<file path="config.mk">
export PLATFORM = asap7
export DESIGN_NAME = bus_datapath
export DESIGN_NICKNAME = d
export VERILOG_FILES = /design/src/rtl/bus_datapath_pkg.sv /design/src/rtl/bus_datapath_memport.sv /design/src/rtl/bus_datapath.sv
export SDC_FILE = /design/constraint.sdc
export NUM_CORES = 1
export LEC_CHECK = 0
export BUFFER_PORTS_ARGS = -buffer_cell BUFx2_ASAP7_75t_R
export CAP_MARGIN = 5
export CELL_PAD_IN_SITES_DETAIL_PLACEMENT = 1
export CELL_PAD_IN_SITES_GLOBAL_PLACEMENT = 2
export CORE_MARGIN = 2.5
export CORE_UTILIZATION = 44
export CORNER = TC
export DETAILED_ROUTE_END_ITERATION = 10
export GPL_TIMING_DRIVEN = 0
export HOLD_SLACK_MARGIN = 2.0
export MAX_ROUTING_LAYER = M5
export PLACE_DENSITY_LB_ADDON = 0.1
export SYNTH_ARGS = -nofsm -noshare
export SYNTH_HDL_FRONTEND = slang
export SYNTH_HIERARCHICAL = 1
export SYNTH_MINIMUM_KEEP_SIZE = 0
export SYNTH_SLANG_ARGS = --single-unit
</file>
<file path="constraint.sdc">
# times in ps, capacitances in fF
create_clock -name clk -period 647 [get_ports clk]
set_input_delay 97.05 -clock clk [delete_from_list [all_inputs] [get_ports clk]]
set_output_delay 97.05 -clock clk [all_outputs]
set_load 3 [all_outputs]
</file>
<file path="src/rtl/bus_datapath_pkg.sv">
// Shared encodings for bus_datapath: bus source codes, load bit indices,
// ALU op codes and the memory FSM state type.
package bus_datapath_pkg;

    localparam logic [2:0] SelAr  = 3'b000;
    localparam logic [2:0] SelIr  = 3'b001;
    localparam logic [2:0] SelPc  = 3'b010;
    localparam logic [2:0] SelDr  = 3'b011;
    localparam logic [2:0] SelAc  = 3'b100;
    localparam logic [2:0] SelMdr = 3'b101;

    localparam int unsigned LdAr = 0;
    localparam int unsigned LdIr = 1;
    localparam int unsigned LdPc = 2;
    localparam int unsigned LdDr = 3;
    localparam int unsigned LdAc = 4;

    localparam logic [2:0] AluNone = 3'b000;
    localparam logic [2:0] AluAdd  = 3'b001;
    localparam logic [2:0] AluAnd  = 3'b010;
    localparam logic [2:0] AluNot  = 3'b011;
    localparam logic [2:0] AluShl  = 3'b100;
    localparam logic [2:0] AluShr  = 3'b101;
    localparam logic [2:0] AluClr  = 3'b110;

    typedef enum logic [1:0] {
        StIdle   = 2'b00,
        StRdWait = 2'b01,
        StWrWait = 2'b10
    } mem_state_e;

endpackage

</file>
<file path="src/rtl/bus_datapath_memport.sv">
// Memory port FSM: latches address/write data on a command, holds mem_req until
// mem_ack or until the wait counter expires.
module bus_datapath_memport
    import bus_datapath_pkg::*;
#(
    parameter int unsigned DATA_W  = 16,
    parameter int unsigned ADDR_W  = 8,
    parameter int unsigned TIMEOUT = 15
) (
    input  logic              clk,
    input  logic              rst,
    input  logic              mem_rd,
    input  logic              mem_wr,
    input  logic [ADDR_W-1:0] ar_i,
    input  logic [DATA_W-1:0] bus_i,
    input  logic              mem_ack,
    output logic              mem_req,
    output logic              mem_we,
    output logic [ADDR_W-1:0] mem_addr,
    output logic [DATA_W-1:0] mem_wdata,
    output logic              busy,
    output logic              rd_done_o,
    output logic              timeout_o
);

    localparam int unsigned CntW = $clog2(TIMEOUT + 1);
    localparam logic [CntW-1:0] CntLast = CntW'(TIMEOUT - 1);

    mem_state_e        state_q;
    logic [CntW-1:0]   cnt_q;
    logic              req_q;
    logic              we_q;
    logic [ADDR_W-1:0] addr_q;
    logic [DATA_W-1:0] wdata_q;
    logic              waiting;

    assign waiting   = (state_q != StIdle);
    assign rd_done_o = (state_q == StRdWait) && mem_ack;
    // Ack on the final wait cycle still counts as a completed transfer.
    assign timeout_o = waiting && !mem_ack && (cnt_q == CntLast);

    always_ff @(posedge clk or posedge rst) begin
        if (rst) begin
            state_q <= StIdle;
            cnt_q   <= '0;
            req_q   <= 1'b0;
            we_q    <= 1'b0;
            addr_q  <= '0;
            wdata_q <= '0;
        end else begin
            case (state_q)
                StIdle: begin
                    cnt_q <= '0;
                    if (mem_wr) begin
                        state_q <= StWrWait;
                        req_q   <= 1'b1;
                        we_q    <= 1'b1;
                        addr_q  <= ar_i;
                        wdata_q <= bus_i;
                    end else if (mem_rd) begin
                        state_q <= StRdWait;
                        req_q   <= 1'b1;
                        we_q    <= 1'b0;
                        addr_q  <= ar_i;
                    end
                end
                StRdWait, StWrWait: begin
                    if (mem_ack || (cnt_q == CntLast)) begin
                        state_q <= StIdle;
                        req_q   <= 1'b0;
                        we_q    <= 1'b0;
                        cnt_q   <= '0;
                    end else begin
                        cnt_q <= cnt_q + CntW'(1);
                    end
                end
                default: begin
                    state_q <= StIdle;
                    req_q   <= 1'b0;
                    we_q    <= 1'b0;
                    cnt_q   <= '0;
                end
            endcase
        end
    end

    assign mem_req   = req_q;
    assign mem_we    = we_q;
    assign mem_addr  = addr_q;
    assign mem_wdata = wdata_q;
    assign busy      = req_q;

endmodule

</file>
<file path="src/rtl/bus_datapath.sv">
// Register file and shared bus with a memory port. Optional AC ALU is enabled
// by defining BUS_DATAPATH_ALU_EN.
module bus_datapath
    import bus_datapath_pkg::*;
#(
    parameter int unsigned DATA_W  = 16,
    parameter int unsigned ADDR_W  = 8,
    parameter int unsigned TIMEOUT = 15
) (
    input  logic              clk,
    input  logic              rst,
    input  logic [2:0]        sel,
    input  logic [4:0]        load,
    input  logic [1:0]        inc,
    input  logic              mem_rd,
    input  logic              mem_wr,
    input  logic [2:0]        alu_op,
    output logic              mem_req,
    output logic              mem_we,
    output logic [ADDR_W-1:0] mem_addr,
    output logic [DATA_W-1:0] mem_wdata,
    input  logic [DATA_W-1:0] mem_rdata,
    input  logic              mem_ack,
    output logic              busy,
    output logic [1:0]        err
);

    logic [ADDR_W-1:0] ar_q, ar_d, pc_q, pc_d;
    logic [DATA_W-1:0] ir_q, ir_d, dr_q, dr_d, ac_q, ac_d, mdr_q, mdr_d;
    logic [1:0]        err_q, err_d;
    logic [DATA_W-1:0] bus;
    logic              load_ok;
    logic              rd_done;
    logic              timeout;

    always_comb begin
        bus = '0;
        case (sel)
            SelAr:   bus = DATA_W'(ar_q);
            SelIr:   bus = ir_q;
            SelPc:   bus = DATA_W'(pc_q);
            SelDr:   bus = dr_q;
            SelAc:   bus = ac_q;
            SelMdr:  bus = mdr_q;
            default: bus = '0;
        endcase
    end

    assign load_ok = $onehot0(load);

    always_comb begin
        ar_d  = ar_q;
        pc_d  = pc_q;
        ir_d  = ir_q;
        dr_d  = dr_q;
        ac_d  = ac_q;
        mdr_d = rd_done ? mem_rdata : mdr_q;
        err_d = err_q | {timeout, !load_ok};

        if (inc[1]) ar_d = ar_q + ADDR_W'(1);
        if (inc[0]) pc_d = pc_q + ADDR_W'(1);
`ifdef BUS_DATAPATH_ALU_EN
        case (alu_op)
            AluAdd:  ac_d = ac_q + dr_q;
            AluAnd:  ac_d = ac_q & dr_q;
            AluNot:  ac_d = ~ac_q;
            AluShl:  ac_d = ac_q << 1;
            AluShr:  ac_d = ac_q >> 1;
            AluClr:  ac_d = '0;
            default: ac_d = ac_q;
        endcase
`endif
        // Bus loads override inc and ALU results on the same register.
        if (load_ok) begin
            if (load[LdAr]) ar_d = bus[ADDR_W-1:0];
            if (load[LdIr]) ir_d = bus;
            if (load[LdPc]) pc_d = bus[ADDR_W-1:0];
            if (load[LdDr]) dr_d = bus;
            if (load[LdAc]) ac_d = bus;
        end
    end

`ifndef BUS_DATAPATH_ALU_EN
    logic unused_alu_op;
    assign unused_alu_op = ^alu_op;
`endif

    always_ff @(posedge clk or posedge rst) begin
        if (rst) begin
            ar_q  <= '0;
            pc_q  <= '0;
            ir_q  <= '0;
            dr_q  <= '0;
            ac_q  <= '0;
            mdr_q <= '0;
            err_q <= '0;
        end else begin
            ar_q  <= ar_d;
            pc_q  <= pc_d;
            ir_q  <= ir_d;
            dr_q  <= dr_d;
            ac_q  <= ac_d;
            mdr_q <= mdr_d;
            err_q <= err_d;
        end
    end

    assign err = err_q;

    bus_datapath_memport #(
        .DATA_W  (DATA_W),
        .ADDR_W  (ADDR_W),
        .TIMEOUT (TIMEOUT)
    ) u_memport (
        .clk       (clk),
        .rst       (rst),
        .mem_rd    (mem_rd),
        .mem_wr    (mem_wr),
        .ar_i      (ar_q),
        .bus_i     (bus),
        .mem_ack   (mem_ack),
        .mem_req   (mem_req),
        .mem_we    (mem_we),
        .mem_addr  (mem_addr),
        .mem_wdata (mem_wdata),
        .busy      (busy),
        .rd_done_o (rd_done),
        .timeout_o (timeout)
    );

endmodule

</file>
<file path="asap7_excerpts/config.mk">
# Excerpt of asap7/config.mk
# A value set with ?= is a default, which the design's own settings replace.
export DONT_USE_CELLS          = *x1p*_ASAP7* *xp*_ASAP7*
export DONT_USE_CELLS          += SDF* ICG*
export IO_PLACER_H             ?= M4
export IO_PLACER_V             ?= M5
export MIN_ROUTING_LAYER       ?= M2
export MIN_CLK_ROUTING_LAYER   ?= M4
export MAX_ROUTING_LAYER       ?= M7
</file>
<file path="asap7_excerpts/tech.lef">
# Excerpt of asap7/lef/asap7_tech_1x_201209.lef
LAYER M1
  TYPE ROUTING ;
  DIRECTION VERTICAL ;
  PITCH 0.036 ;
  WIDTH 0.018 ;
END M1
LAYER M2
  TYPE ROUTING ;
  DIRECTION HORIZONTAL ;
  WIDTH 0.018 ;
  PITCH 0.045 0.036 ;
END M2
LAYER M3
  TYPE ROUTING ;
  DIRECTION VERTICAL ;
  PITCH 0.036 ;
  WIDTH 0.018 ;
END M3
LAYER M4
  TYPE ROUTING ;
  DIRECTION HORIZONTAL ;
  PITCH 0.048 ;
  WIDTH 0.024 ;
END M4
LAYER M5
  TYPE ROUTING ;
  DIRECTION VERTICAL ;
  PITCH 0.048 ;
  WIDTH 0.024 ;
END M5
LAYER M6
  TYPE ROUTING ;
  DIRECTION HORIZONTAL ;
  PITCH 0.064 ;
  WIDTH 0.032 ;
END M6
LAYER M7
  TYPE ROUTING ;
  DIRECTION VERTICAL ;
  PITCH 0.064 ;
  WIDTH 0.032 ;
  TYPE ROUTING ;
  DIRECTION VERTICAL ;
END M7
# Excerpt of asap7/lef/asap7sc7p5t_28_R_1x_220121a.lef
SITE asap7sc7p5t
  CLASS CORE ;
  SIZE 0.054 BY 0.270 ;
END asap7sc7p5t
</file>
<file path="asap7_excerpts/setRC.tcl">
# Excerpt of asap7/setRC.tcl
# kohm/um and fF/um, for estimates until the routed wires are extracted.
set_layer_rc -layer M2 -resistance 4.62311E-02 -capacitance 1.84542E-01
set_layer_rc -layer M3 -resistance 3.63251E-02 -capacitance 1.53955E-01
set_layer_rc -layer M4 -resistance 2.03083E-02 -capacitance 1.89434E-01
set_layer_rc -layer M5 -resistance 1.93005E-02 -capacitance 1.71593E-01
set_layer_rc -layer M6 -resistance 1.18619E-02 -capacitance 1.76146E-01
set_layer_rc -layer M7 -resistance 1.25311E-02 -capacitance 1.47030E-01
set_wire_rc -signal -resistance 3.23151E-02 -capacitance 1.73323E-01
set_wire_rc -clock -resistance 5.13971E-02 -capacitance 1.44549E-01
</file>
<file path="asap7_excerpts/cells.lib">
/* An excerpt, not the whole library; the values are those that the flow read. Cells: for some kinds
   of gate, the type with the most instances after synthesis of the first run. It also covers part
   of the worst setup path after layout of the first run. Some of that path's arcs have their delay
   table, with only the index points near the path's slews and loads. Further tables are examples,
   with their first few index points only. Units and nominal conditions, the same in each file, are
   given once. Other cells, attributes and tables are omitted. */
/* asap7/lib/NLDM/asap7sc7p5t_INVBUF_RVT_TT_nldm_220122.lib.gz */
library (asap7sc7p5t_INVBUF_RVT_TT_nldm_211120) {
  delay_model : table_lookup;
  capacitive_load_unit (1,ff);
  leakage_power_unit : "1pW";
  time_unit : "1ps";
  voltage_unit : "1V";
  input_threshold_pct_fall : 50;
  input_threshold_pct_rise : 50;
  nom_temperature : 25;
  nom_voltage : 0.7;
  output_threshold_pct_fall : 50;
  output_threshold_pct_rise : 50;
  slew_lower_threshold_pct_fall : 10;
  slew_lower_threshold_pct_rise : 10;
  slew_upper_threshold_pct_fall : 90;
  slew_upper_threshold_pct_rise : 90;
  operating_conditions (PVT_0P7V_25C) {
    process : 1;
    temperature : 25;
    voltage : 0.7;
  }
  lu_table_template (delay_template_7x7_x1) {
    variable_1 : input_net_transition;
    variable_2 : total_output_net_capacitance;
  }
  cell (BUFx2_ASAP7_75t_R) {
    area : 0.0729;
    pin (Y) {
      direction : output;
      function : "A";
      timing () {
        related_pin : "A";
        timing_sense : positive_unate;
        timing_type : combinational;
        cell_rise (delay_template_7x7_x1) {
          index_1 ("20, 40");
          index_2 ("2.88, 5.76");
          values ( \
            "25.515, 31.5351", \
            "31.04, 37.1229" \
          );
        }
      }
    }
    pin (A) {
      direction : input;
      capacitance : 0.534279;
    }
  }
  cell (INVx1_ASAP7_75t_R) {
    area : 0.04374;
    leakage_power () {
      value : 51.1588;
    }
    pin (Y) {
      direction : output;
      function : "!A";
      timing () {
        related_pin : "A";
        timing_sense : negative_unate;
        timing_type : combinational;
        cell_rise (delay_template_7x7_x1) {
          index_1 ("20, 40, 80");
          index_2 ("0.72, 1.44, 2.88");
          values ( \
            "11.5932, 15.2686, 21.1646", \
            "15.6899, 20.6986, 28.2361", \
            "21.0838, 28.1233, 38.7407" \
          );
        }
      }
    }
    pin (A) {
      direction : input;
      capacitance : 0.619928;
    }
  }
}
/* asap7/lib/NLDM/asap7sc7p5t_OA_RVT_TT_nldm_211120.lib.gz */
library (asap7sc7p5t_OA_RVT_TT_nldm_211120) {
  cell (OA21x2_ASAP7_75t_R) {
    area : 0.10206;
    leakage_power () {
      value : 177.822;
    }
    pin (Y) {
      direction : output;
      function : "(A1 * B) + (A2 * B)";
    }
    pin (A1) {
      direction : input;
      capacitance : 0.554684;
    }
    pin (A2) {
      direction : input;
      capacitance : 0.584891;
    }
    pin (B) {
      direction : input;
      capacitance : 0.572654;
    }
  }
}
/* asap7/lib/NLDM/asap7sc7p5t_SEQ_RVT_TT_nldm_220123.lib */
library (asap7sc7p5t_SEQ_RVT_TT_nldm_220123) {
  lu_table_template (delay_template_7x7) {
    variable_1 : input_net_transition;
    variable_2 : total_output_net_capacitance;
  }
  power_lut_template (passive_power_template_7x1) {
    variable_1 : input_transition_time;
  }
  cell (DFFASRHQNx1_ASAP7_75t_R) {
    area : 0.37908;
    leakage_power () {
      value : 288.555;
    }
    pin (QN) {
      direction : output;
      function : "IQN";
      timing () {
        related_pin : "CLK";
        timing_sense : non_unate;
        timing_type : rising_edge;
        cell_fall (delay_template_7x7) {
          index_1 ("5, 10, 20, 40");
          index_2 ("2.88, 5.76");
          values ( \
            "67.2161, 80.6453", \
            "68.9454, 82.3745", \
            "72.3062, 85.7377", \
            "77.9739, 91.4094" \
          );
        }
      }
    }
    pin (CLK) {
      direction : input;
      capacitance : 0.462899;
      internal_power () {
        when : "(!D * !RESETN * !SETN * !QN)";
        rise_power (passive_power_template_7x1) {
          index_1 ("5, 10");
          values ( \
            "0.267014, 0.264108" \
          );
        }
      }
    }
    pin (D) {
      direction : input;
      capacitance : 0.561679;
    }
    pin (RESETN) {
      direction : input;
      capacitance : 0.73979;
    }
    pin (SETN) {
      direction : input;
      capacitance : 1.07945;
    }
    ff (IQN,IQNN) {
      clear : "!SETN";
      clocked_on : "CLK";
      next_state : "!D";
      preset : "!RESETN";
    }
  }
}
/* asap7/lib/NLDM/asap7sc7p5t_SIMPLE_RVT_TT_nldm_211120.lib.gz */
library (asap7sc7p5t_SIMPLE_RVT_TT_nldm_211120) {
  cell (NAND2x1_ASAP7_75t_R) {
    area : 0.08748;
    leakage_power () {
      value : 91.2355;
    }
    pin (Y) {
      direction : output;
      function : "(!A) + (!B)";
    }
    pin (A) {
      direction : input;
      capacitance : 0.990183;
    }
    pin (B) {
      direction : input;
      capacitance : 0.990331;
    }
  }
}
</file>
## Use of the excerpt's cells after synthesis of the first run

Cells by type:

| library cell | count | area of all instances (sq um) |
|---|---|---|
| DFFASRHQNx1 | 113 | 42.836 |
| OA21x2 | 92 | 9.390 |
| NAND2x1 | 86 | 7.523 |
| INVx1 | 57 | 2.493 |
| BUFx2 | 22 | 1.604 |
| other types (32) | 206 | 21.987 |
| total | 576 | 85.832 |

## Worst setup path after layout of the first run, arc by arc

Extracted parasitics: loads include the wires, and delays are computed at the effective capacitance, not at the whole load.

- Path type: register -> output
- Launch clock arrival: 82.1 ps

Arc by arc:

| library cell | arc | edges | wire delay to the input (ps) | slew at the input (ps) | fanout | load (fF) | arc delay (ps) |
|---|---|---|---|---|---|---|---|
| DFFASRHQNx1 | CLK -> QN | rise -> fall | 0.0 | 13.7 | 6 | 5.18 | 80.5 |
| INVx1 | A -> Y | fall -> rise | 0.5 | 55.5 | 2 | 1.23 | 21.9 |
| BUFx2 | A -> Y | rise -> rise | 0.0 | 24.9 | 1 | 3.40 | 27.8 |

- Arrival time: 213.2 ps
- Required time: 550.0 ps
- Path slack: 336.7 ps

==> results_dict.tcl, run 1 <==
set metrics [dict create \
    grt.total_usage 0.0919 \
    cts_tree "built" \
    hold_viol 0 \
    critPathKind "reg -> out" \
    cts_resized 0 \
    ios 63 \
    setup_ws_ps 337 \
    p_total_mw 1.02 \
    insertion_delay_ps 85 \
    power.leakage_nw 70.4 \
    arrival_ps 213 \
    die_h_um 19.0 \
    die-area_um2 360 \
    wl_mm 2.06 \
    place_ws_ps 315 \
    grt_pass1_wl_mm 3.25 \
    drtIter0Drc 201 \
    synth_cell_types 37 \
    final_cell_mix "113 x DFFASRHQNx1, 113 x TIEHIx1, 92 x OA21x2" \
    cts-root-buf "BUFx4" \
    firstDrtPassIters 6 \
    peakVddDrop_uv 2470 \
    core_um2 187 \
    grt_max_degree 47 \
    synth-seq-cells 113 \
    grt-ovfl-total 0 \
    fp-row-count 50 \
    place_congestion 0.645 \
    path_clk_slew_ps 15 \
    drive_gt1_frac 0.373 \
    numCtsBuffers 17 \
    synthesis.instances 576 \
    start_kind "register" \
    drtAntennaViolNets 0 \
    grt_pass1_vias 5737 \
    hold_buffers 0 \
    finalClockSkew_ps 7.05 \
    fin_tns_setup_ps 0 \
    slew_viol_final 0 \
    worstPathRequired_ps 550 \
    drv_cap 0 \
    relSlewSlack 0.161 \
    final_util 0.552 \
    setup_viol 0 \
    diodes 0 \
    path_max_fanout 6 \
    synthToLayoutAreaGrowth_pct 20.5 \
    wl_per_cell_um 2.35 \
    hp-class "in -> reg" \
    clockBufferDepth 2 \
    drcViolationCount 0 \
    portBuffers 57 \
    power_density_mw_per_mm2 9870 \
    r2r_slack_ps 377 \
    post-route-period-util 0.480 \
    via_per_inst 6.86 \
    fin_nets 798 \
    tightestPinTransition_ps 269 \
    ys_warn_count 33 \
    htreeDepth 4 \
    status "complete, no violations" \
    period_needed_ps 310 \
    syn_area_um2 85.8 \
    cp-end-kind "output port" \
    clock-sinks 113 \
    max_freq_mhz 3220 \
    yosysSeqAreaShare 0.499 \
    cts_setup_buffers 0 \
    rsz0062_at_grt "false" \
    ys_async_sr_fraction 1.00 \
    via_count 6012 \
    dp.final_hpwl_mm 1.53 \
    die_w_um 19.0 \
    start_util 0.458 \
    avgSynthCellArea_um2 0.149 \
    ys.flop_type "DFFASRHQNx1" \
]
-- worst paths after layout --
path	startpoint	endpoint	depth (start not counted)
worst max-delay path	u_memport/mem_we	mem_we	2
worst min-delay path	mem_rdata[12]	mdr_q[12]	2
worst max register to register	pc_q[0]	pc_q[7]	5
worst min register to register	mdr_q[7]	mdr_q[7]	2
max in group asynchronous	rst	ac_q[3]	3
min in group asynchronous	rst	err[1]	2
-- sequential cells by signal, indices dropped and copies added (netlist names) --
signal	flops
ac_q	16
ar_q	8
dr_q	16
err	2
ir_q	16
mdr_q	16
pc_q	8
u_memport/busy	1
u_memport/cnt_q	4
u_memport/mem_addr	8
u_memport/mem_wdata	16
u_memport/mem_we	1
u_memport/state_q	1
-- layout make-up --
class	count	area (um2)
buffer	36	3.47
sequential	113	42.8
tie	113	4.94
timing repair buffer	58	4.59
inverter	60	2.74
clock buffer	22	4.36
tap	100	2.92
clock inverter	10	0.860
fill	1315	83.9
multi-input combinational	365	36.7
-- kinds of logic (layout without fill, tap and decap cells) --
group	Yosys count	after routing	share of synthesized area
other cells	2	113	0.00102
buf+inv	96	186	0.0720
simple gates	174	174	0.182
fa+ha+maj	2	2	0.00306
xor+xnor	8	8	0.0149
flops	113	113	0.499
compound gates	181	181	0.228
-- critical path, cell delays in order (launching register included) --
cell and delay [ps]:
DFFASRHQNx1 80, INVx1 22, BUFx2 28
-- Yosys cell counts (5+ instances only) --
master	instances	area (um2)
AND2x2	15	1.31
OR3x1	17	1.49
OA21x2	92	9.39
OAI21x1	12	1.40
BUFx2	22	1.60
INVx1	57	2.49
OAI22x1	10	1.46
OR4x1	9	0.919
NAND2x1	86	7.52
OR2x2	18	1.57
BUFx6f	8	1.17
AND3x1	16	1.40
AO21x1	39	3.41
BUFx3	5	0.437
OA211x2	10	1.17
OA22x2	5	0.729
DFFASRHQNx1	113	42.8
OR5x1	5	0.583
-- per-stage QoR --
step	area, um2	std cells	hold slack, ps
4_1_cts	103	877	33.2
5_1_grt	103	877	28.0
3_3_place_gp	97.8	844	69.4
6_report	103	877	34.0
3_5_place_dp	98.2	845	69.5
2_1_floorplan	90.7	687	66.1
-- power breakdown --
part	switching, mW	internal (mW)	leakage [nW]
sequential	0.0672	0.322	20.9
combinational	0.180	0.212	42.0
clock	0.0952	0.146	7.49
-- metal layers --
metal / GRT usage / vias to the layer above / wire length, um
M1: - / 2209 / -
M5: 0.0133 / 0 / 27
M3: 0.134 / 302 / 971
M4: 0.0299 / 37 / 213
M6: - / 0 / 0
M7: - / - / 0
M2: 0.167 / 3464 / 851
Note: power is estimated with default switching activity, not from simulation.
==> run 2, diff against run 1 <==
- CORE_UTILIZATION: 44 -> 41
- clock period: 647 -> 300 ps (I/O delays scaled with it)
==> results_dict.tcl, run 2 (synthesis gave the netlist of run 1 again) <==
set metrics [dict create \
    grt-ovfl-total 0 \
    hp-start "load[0]" \
    fp-row-count 52 \
    drtIter0Drc 128 \
    post-route-period-util 0.913 \
    htreeDepth 4 \
    core_um2 202 \
    start_kind "register" \
    drcViolationCount 0 \
    die_w_um 19.5 \
    worstPathRequired_ps 363 \
    max_freq_mhz 3650 \
    path_max_fanout 6 \
    clock-sinks 113 \
    period_needed_ps 274 \
    r2r-end "pc_q[7]" \
    place_ws_ps 20.3 \
    finalNonFillerCells 915 \
    p_int_mw 1.48 \
    ios 63 \
    rsz0062_at_grt "false" \
    numCtsBuffers 17 \
    clockBufferDepth 2 \
    place_congestion 0.621 \
    finalClockSkew_ps 6.23 \
    hp-class "in -> reg" \
    grt_pass1_vias 5909 \
    die-area_um2 379 \
    drive_gt1_frac 0.400 \
    switchingPower_mw 0.729 \
    cts_setup_buffers 0 \
    status "complete, no violations" \
    final_util 0.524 \
    start_util 0.424 \
    m3WireLength_mm 1.04 \
    grt.total_usage 0.0892 \
    p_total_mw 2.21 \
    crit_path_end "pc_q[7]" \
    peakVddDrop_uv 5420 \
    wl_per_cell_um 2.36 \
    power.leakage_nw 72.7 \
    path_clk_slew_ps 14 \
    diodes 0 \
    grt_pass1_wl_mm 3.32 \
    r2r-start "pc_q[0]" \
    critPathKind "reg -> reg" \
    crit_start "pc_q[0]" \
    via_count 6244 \
    setup_viol 0 \
    arrival_ps 337 \
    route.m4.wl_um 181 \
    grt_max_degree 45 \
    portBuffers 57 \
    tightestPinTransition_ps 260 \
    final_cell_mix "115 x BUFx2, 113 x DFFASRHQNx1, 113 x TIEHIx1" \
    setup_ws_ps 26.0 \
    cp-end-kind "register" \
    firstDrtPassIters 3 \
    dp.final_hpwl_mm 1.57 \
    seqPwrFrac 0.381 \
    switching_share 0.331 \
    relSlewSlack 0.188 \
    reg2reg_depth 5 \
    dpl.cell_count 849 \
    fillers 1395 \
    r2r_slack_ps 26 \
    insertion_delay_ps 84 \
    drtAntennaViolNets 0 \
    fin_nets 833 \
    via_per_inst 6.82 \
    cts-root-buf "BUFx4" \
    wl_m2_um 900 \
    power_frac_clock 0.232 \
    drv_cap 0 \
    synthToLayoutAreaGrowth_pct 23.5 \
    mostFrequentLayoutCell "BUFx2" \
    die_h_um 19.5 \
    power_density_mw_per_mm2 20800 \
    hold_viol 0 \
    combPwrFrac 0.387 \
    slew_viol_final 0 \
    wl_mm 2.16 \
    cts_tree "built" \
]
==> run 2: cell count changes in the layout (fill, tap and decap cells not counted) <==
cell | before | now
BUFx10 | 20 | 19
BUFx2 | 79 | 115
BUFx8 | 1 | 3
INVx3 | 5 | 6
INVx4 | 4 | 1
INVx6 | 1 | 0
==> run 2: metal layers <==
metal	track usage	share of wire
M7	-	0
M6	-	0
M5	0.0161	0.020
M4	0.0233	0.084
M3	0.134	0.48
M2	0.160	0.42
==> run 2: final cells by class <==
class / count / area, um2 / share of cell area
Timing Repair Buffer: 93 / 7.14 / 0.0674
Buffer: 36 / 3.47 / 0.0327
Clock inverter: 7 / 0.554 / 0.00523
Tap cell: 104 / 3.03 / 0.0286
Multi-Input combinational cell: 365 / 36.7 / 0.346
Inverter: 60 / 2.74 / 0.0259
Clock buffer: 24 / 4.58 / 0.0432
Sequential cell: 113 / 42.8 / 0.404
Tie cell: 113 / 4.94 / 0.0466
==> run 2: how the worst min path moves through the flow <==
stage	end	slack (ps)	cells after the start
final	err[0]	6	2
after global placement	dr_q[8]	70	2
after detailed placement	ac_q[0]	70	2
after CTS	err[1]	2	3
after global routing	err[0]	2	2
after floorplan	mdr_q[0]	55	1
==> run 2: power groups by stage <==
stage               registers [mW]  clock network (mW)  logic [mW]
finish                       0.840               0.513       0.853
global route                 0.851               0.534       0.898
CTS                          0.840               0.519       0.859
detailed placement           0.848                   0       0.849
global placement             0.847                   0       0.836
floorplan                    0.821                   0       0.702
==> run 2: timing repair <==
item	in CTS	in global routing
gates resized for setup	0	0
hold endpoints to repair	54	2
hold buffers	33	2
==> run 2: critical path, stage by stage, from the launching register on <==
cell and delay [ps]:
DFFASRHQNx1 84, OR4x1 45, OR5x1 53, XOR2x2 37
AND2x2 19, AO21x1 15
==> run 2: metrics by stage <==
step	hold WS, ps	instance area, um2	TNS (ps)
2_1_floorplan	55.5	90.7	0
3_3_place_gp	69.5	97.9	-3900
3_5_place_dp	70.1	98.3	0
4_1_cts	2.16	106	0
5_1_grt	2.12	106	0
6_report	5.99	106	0
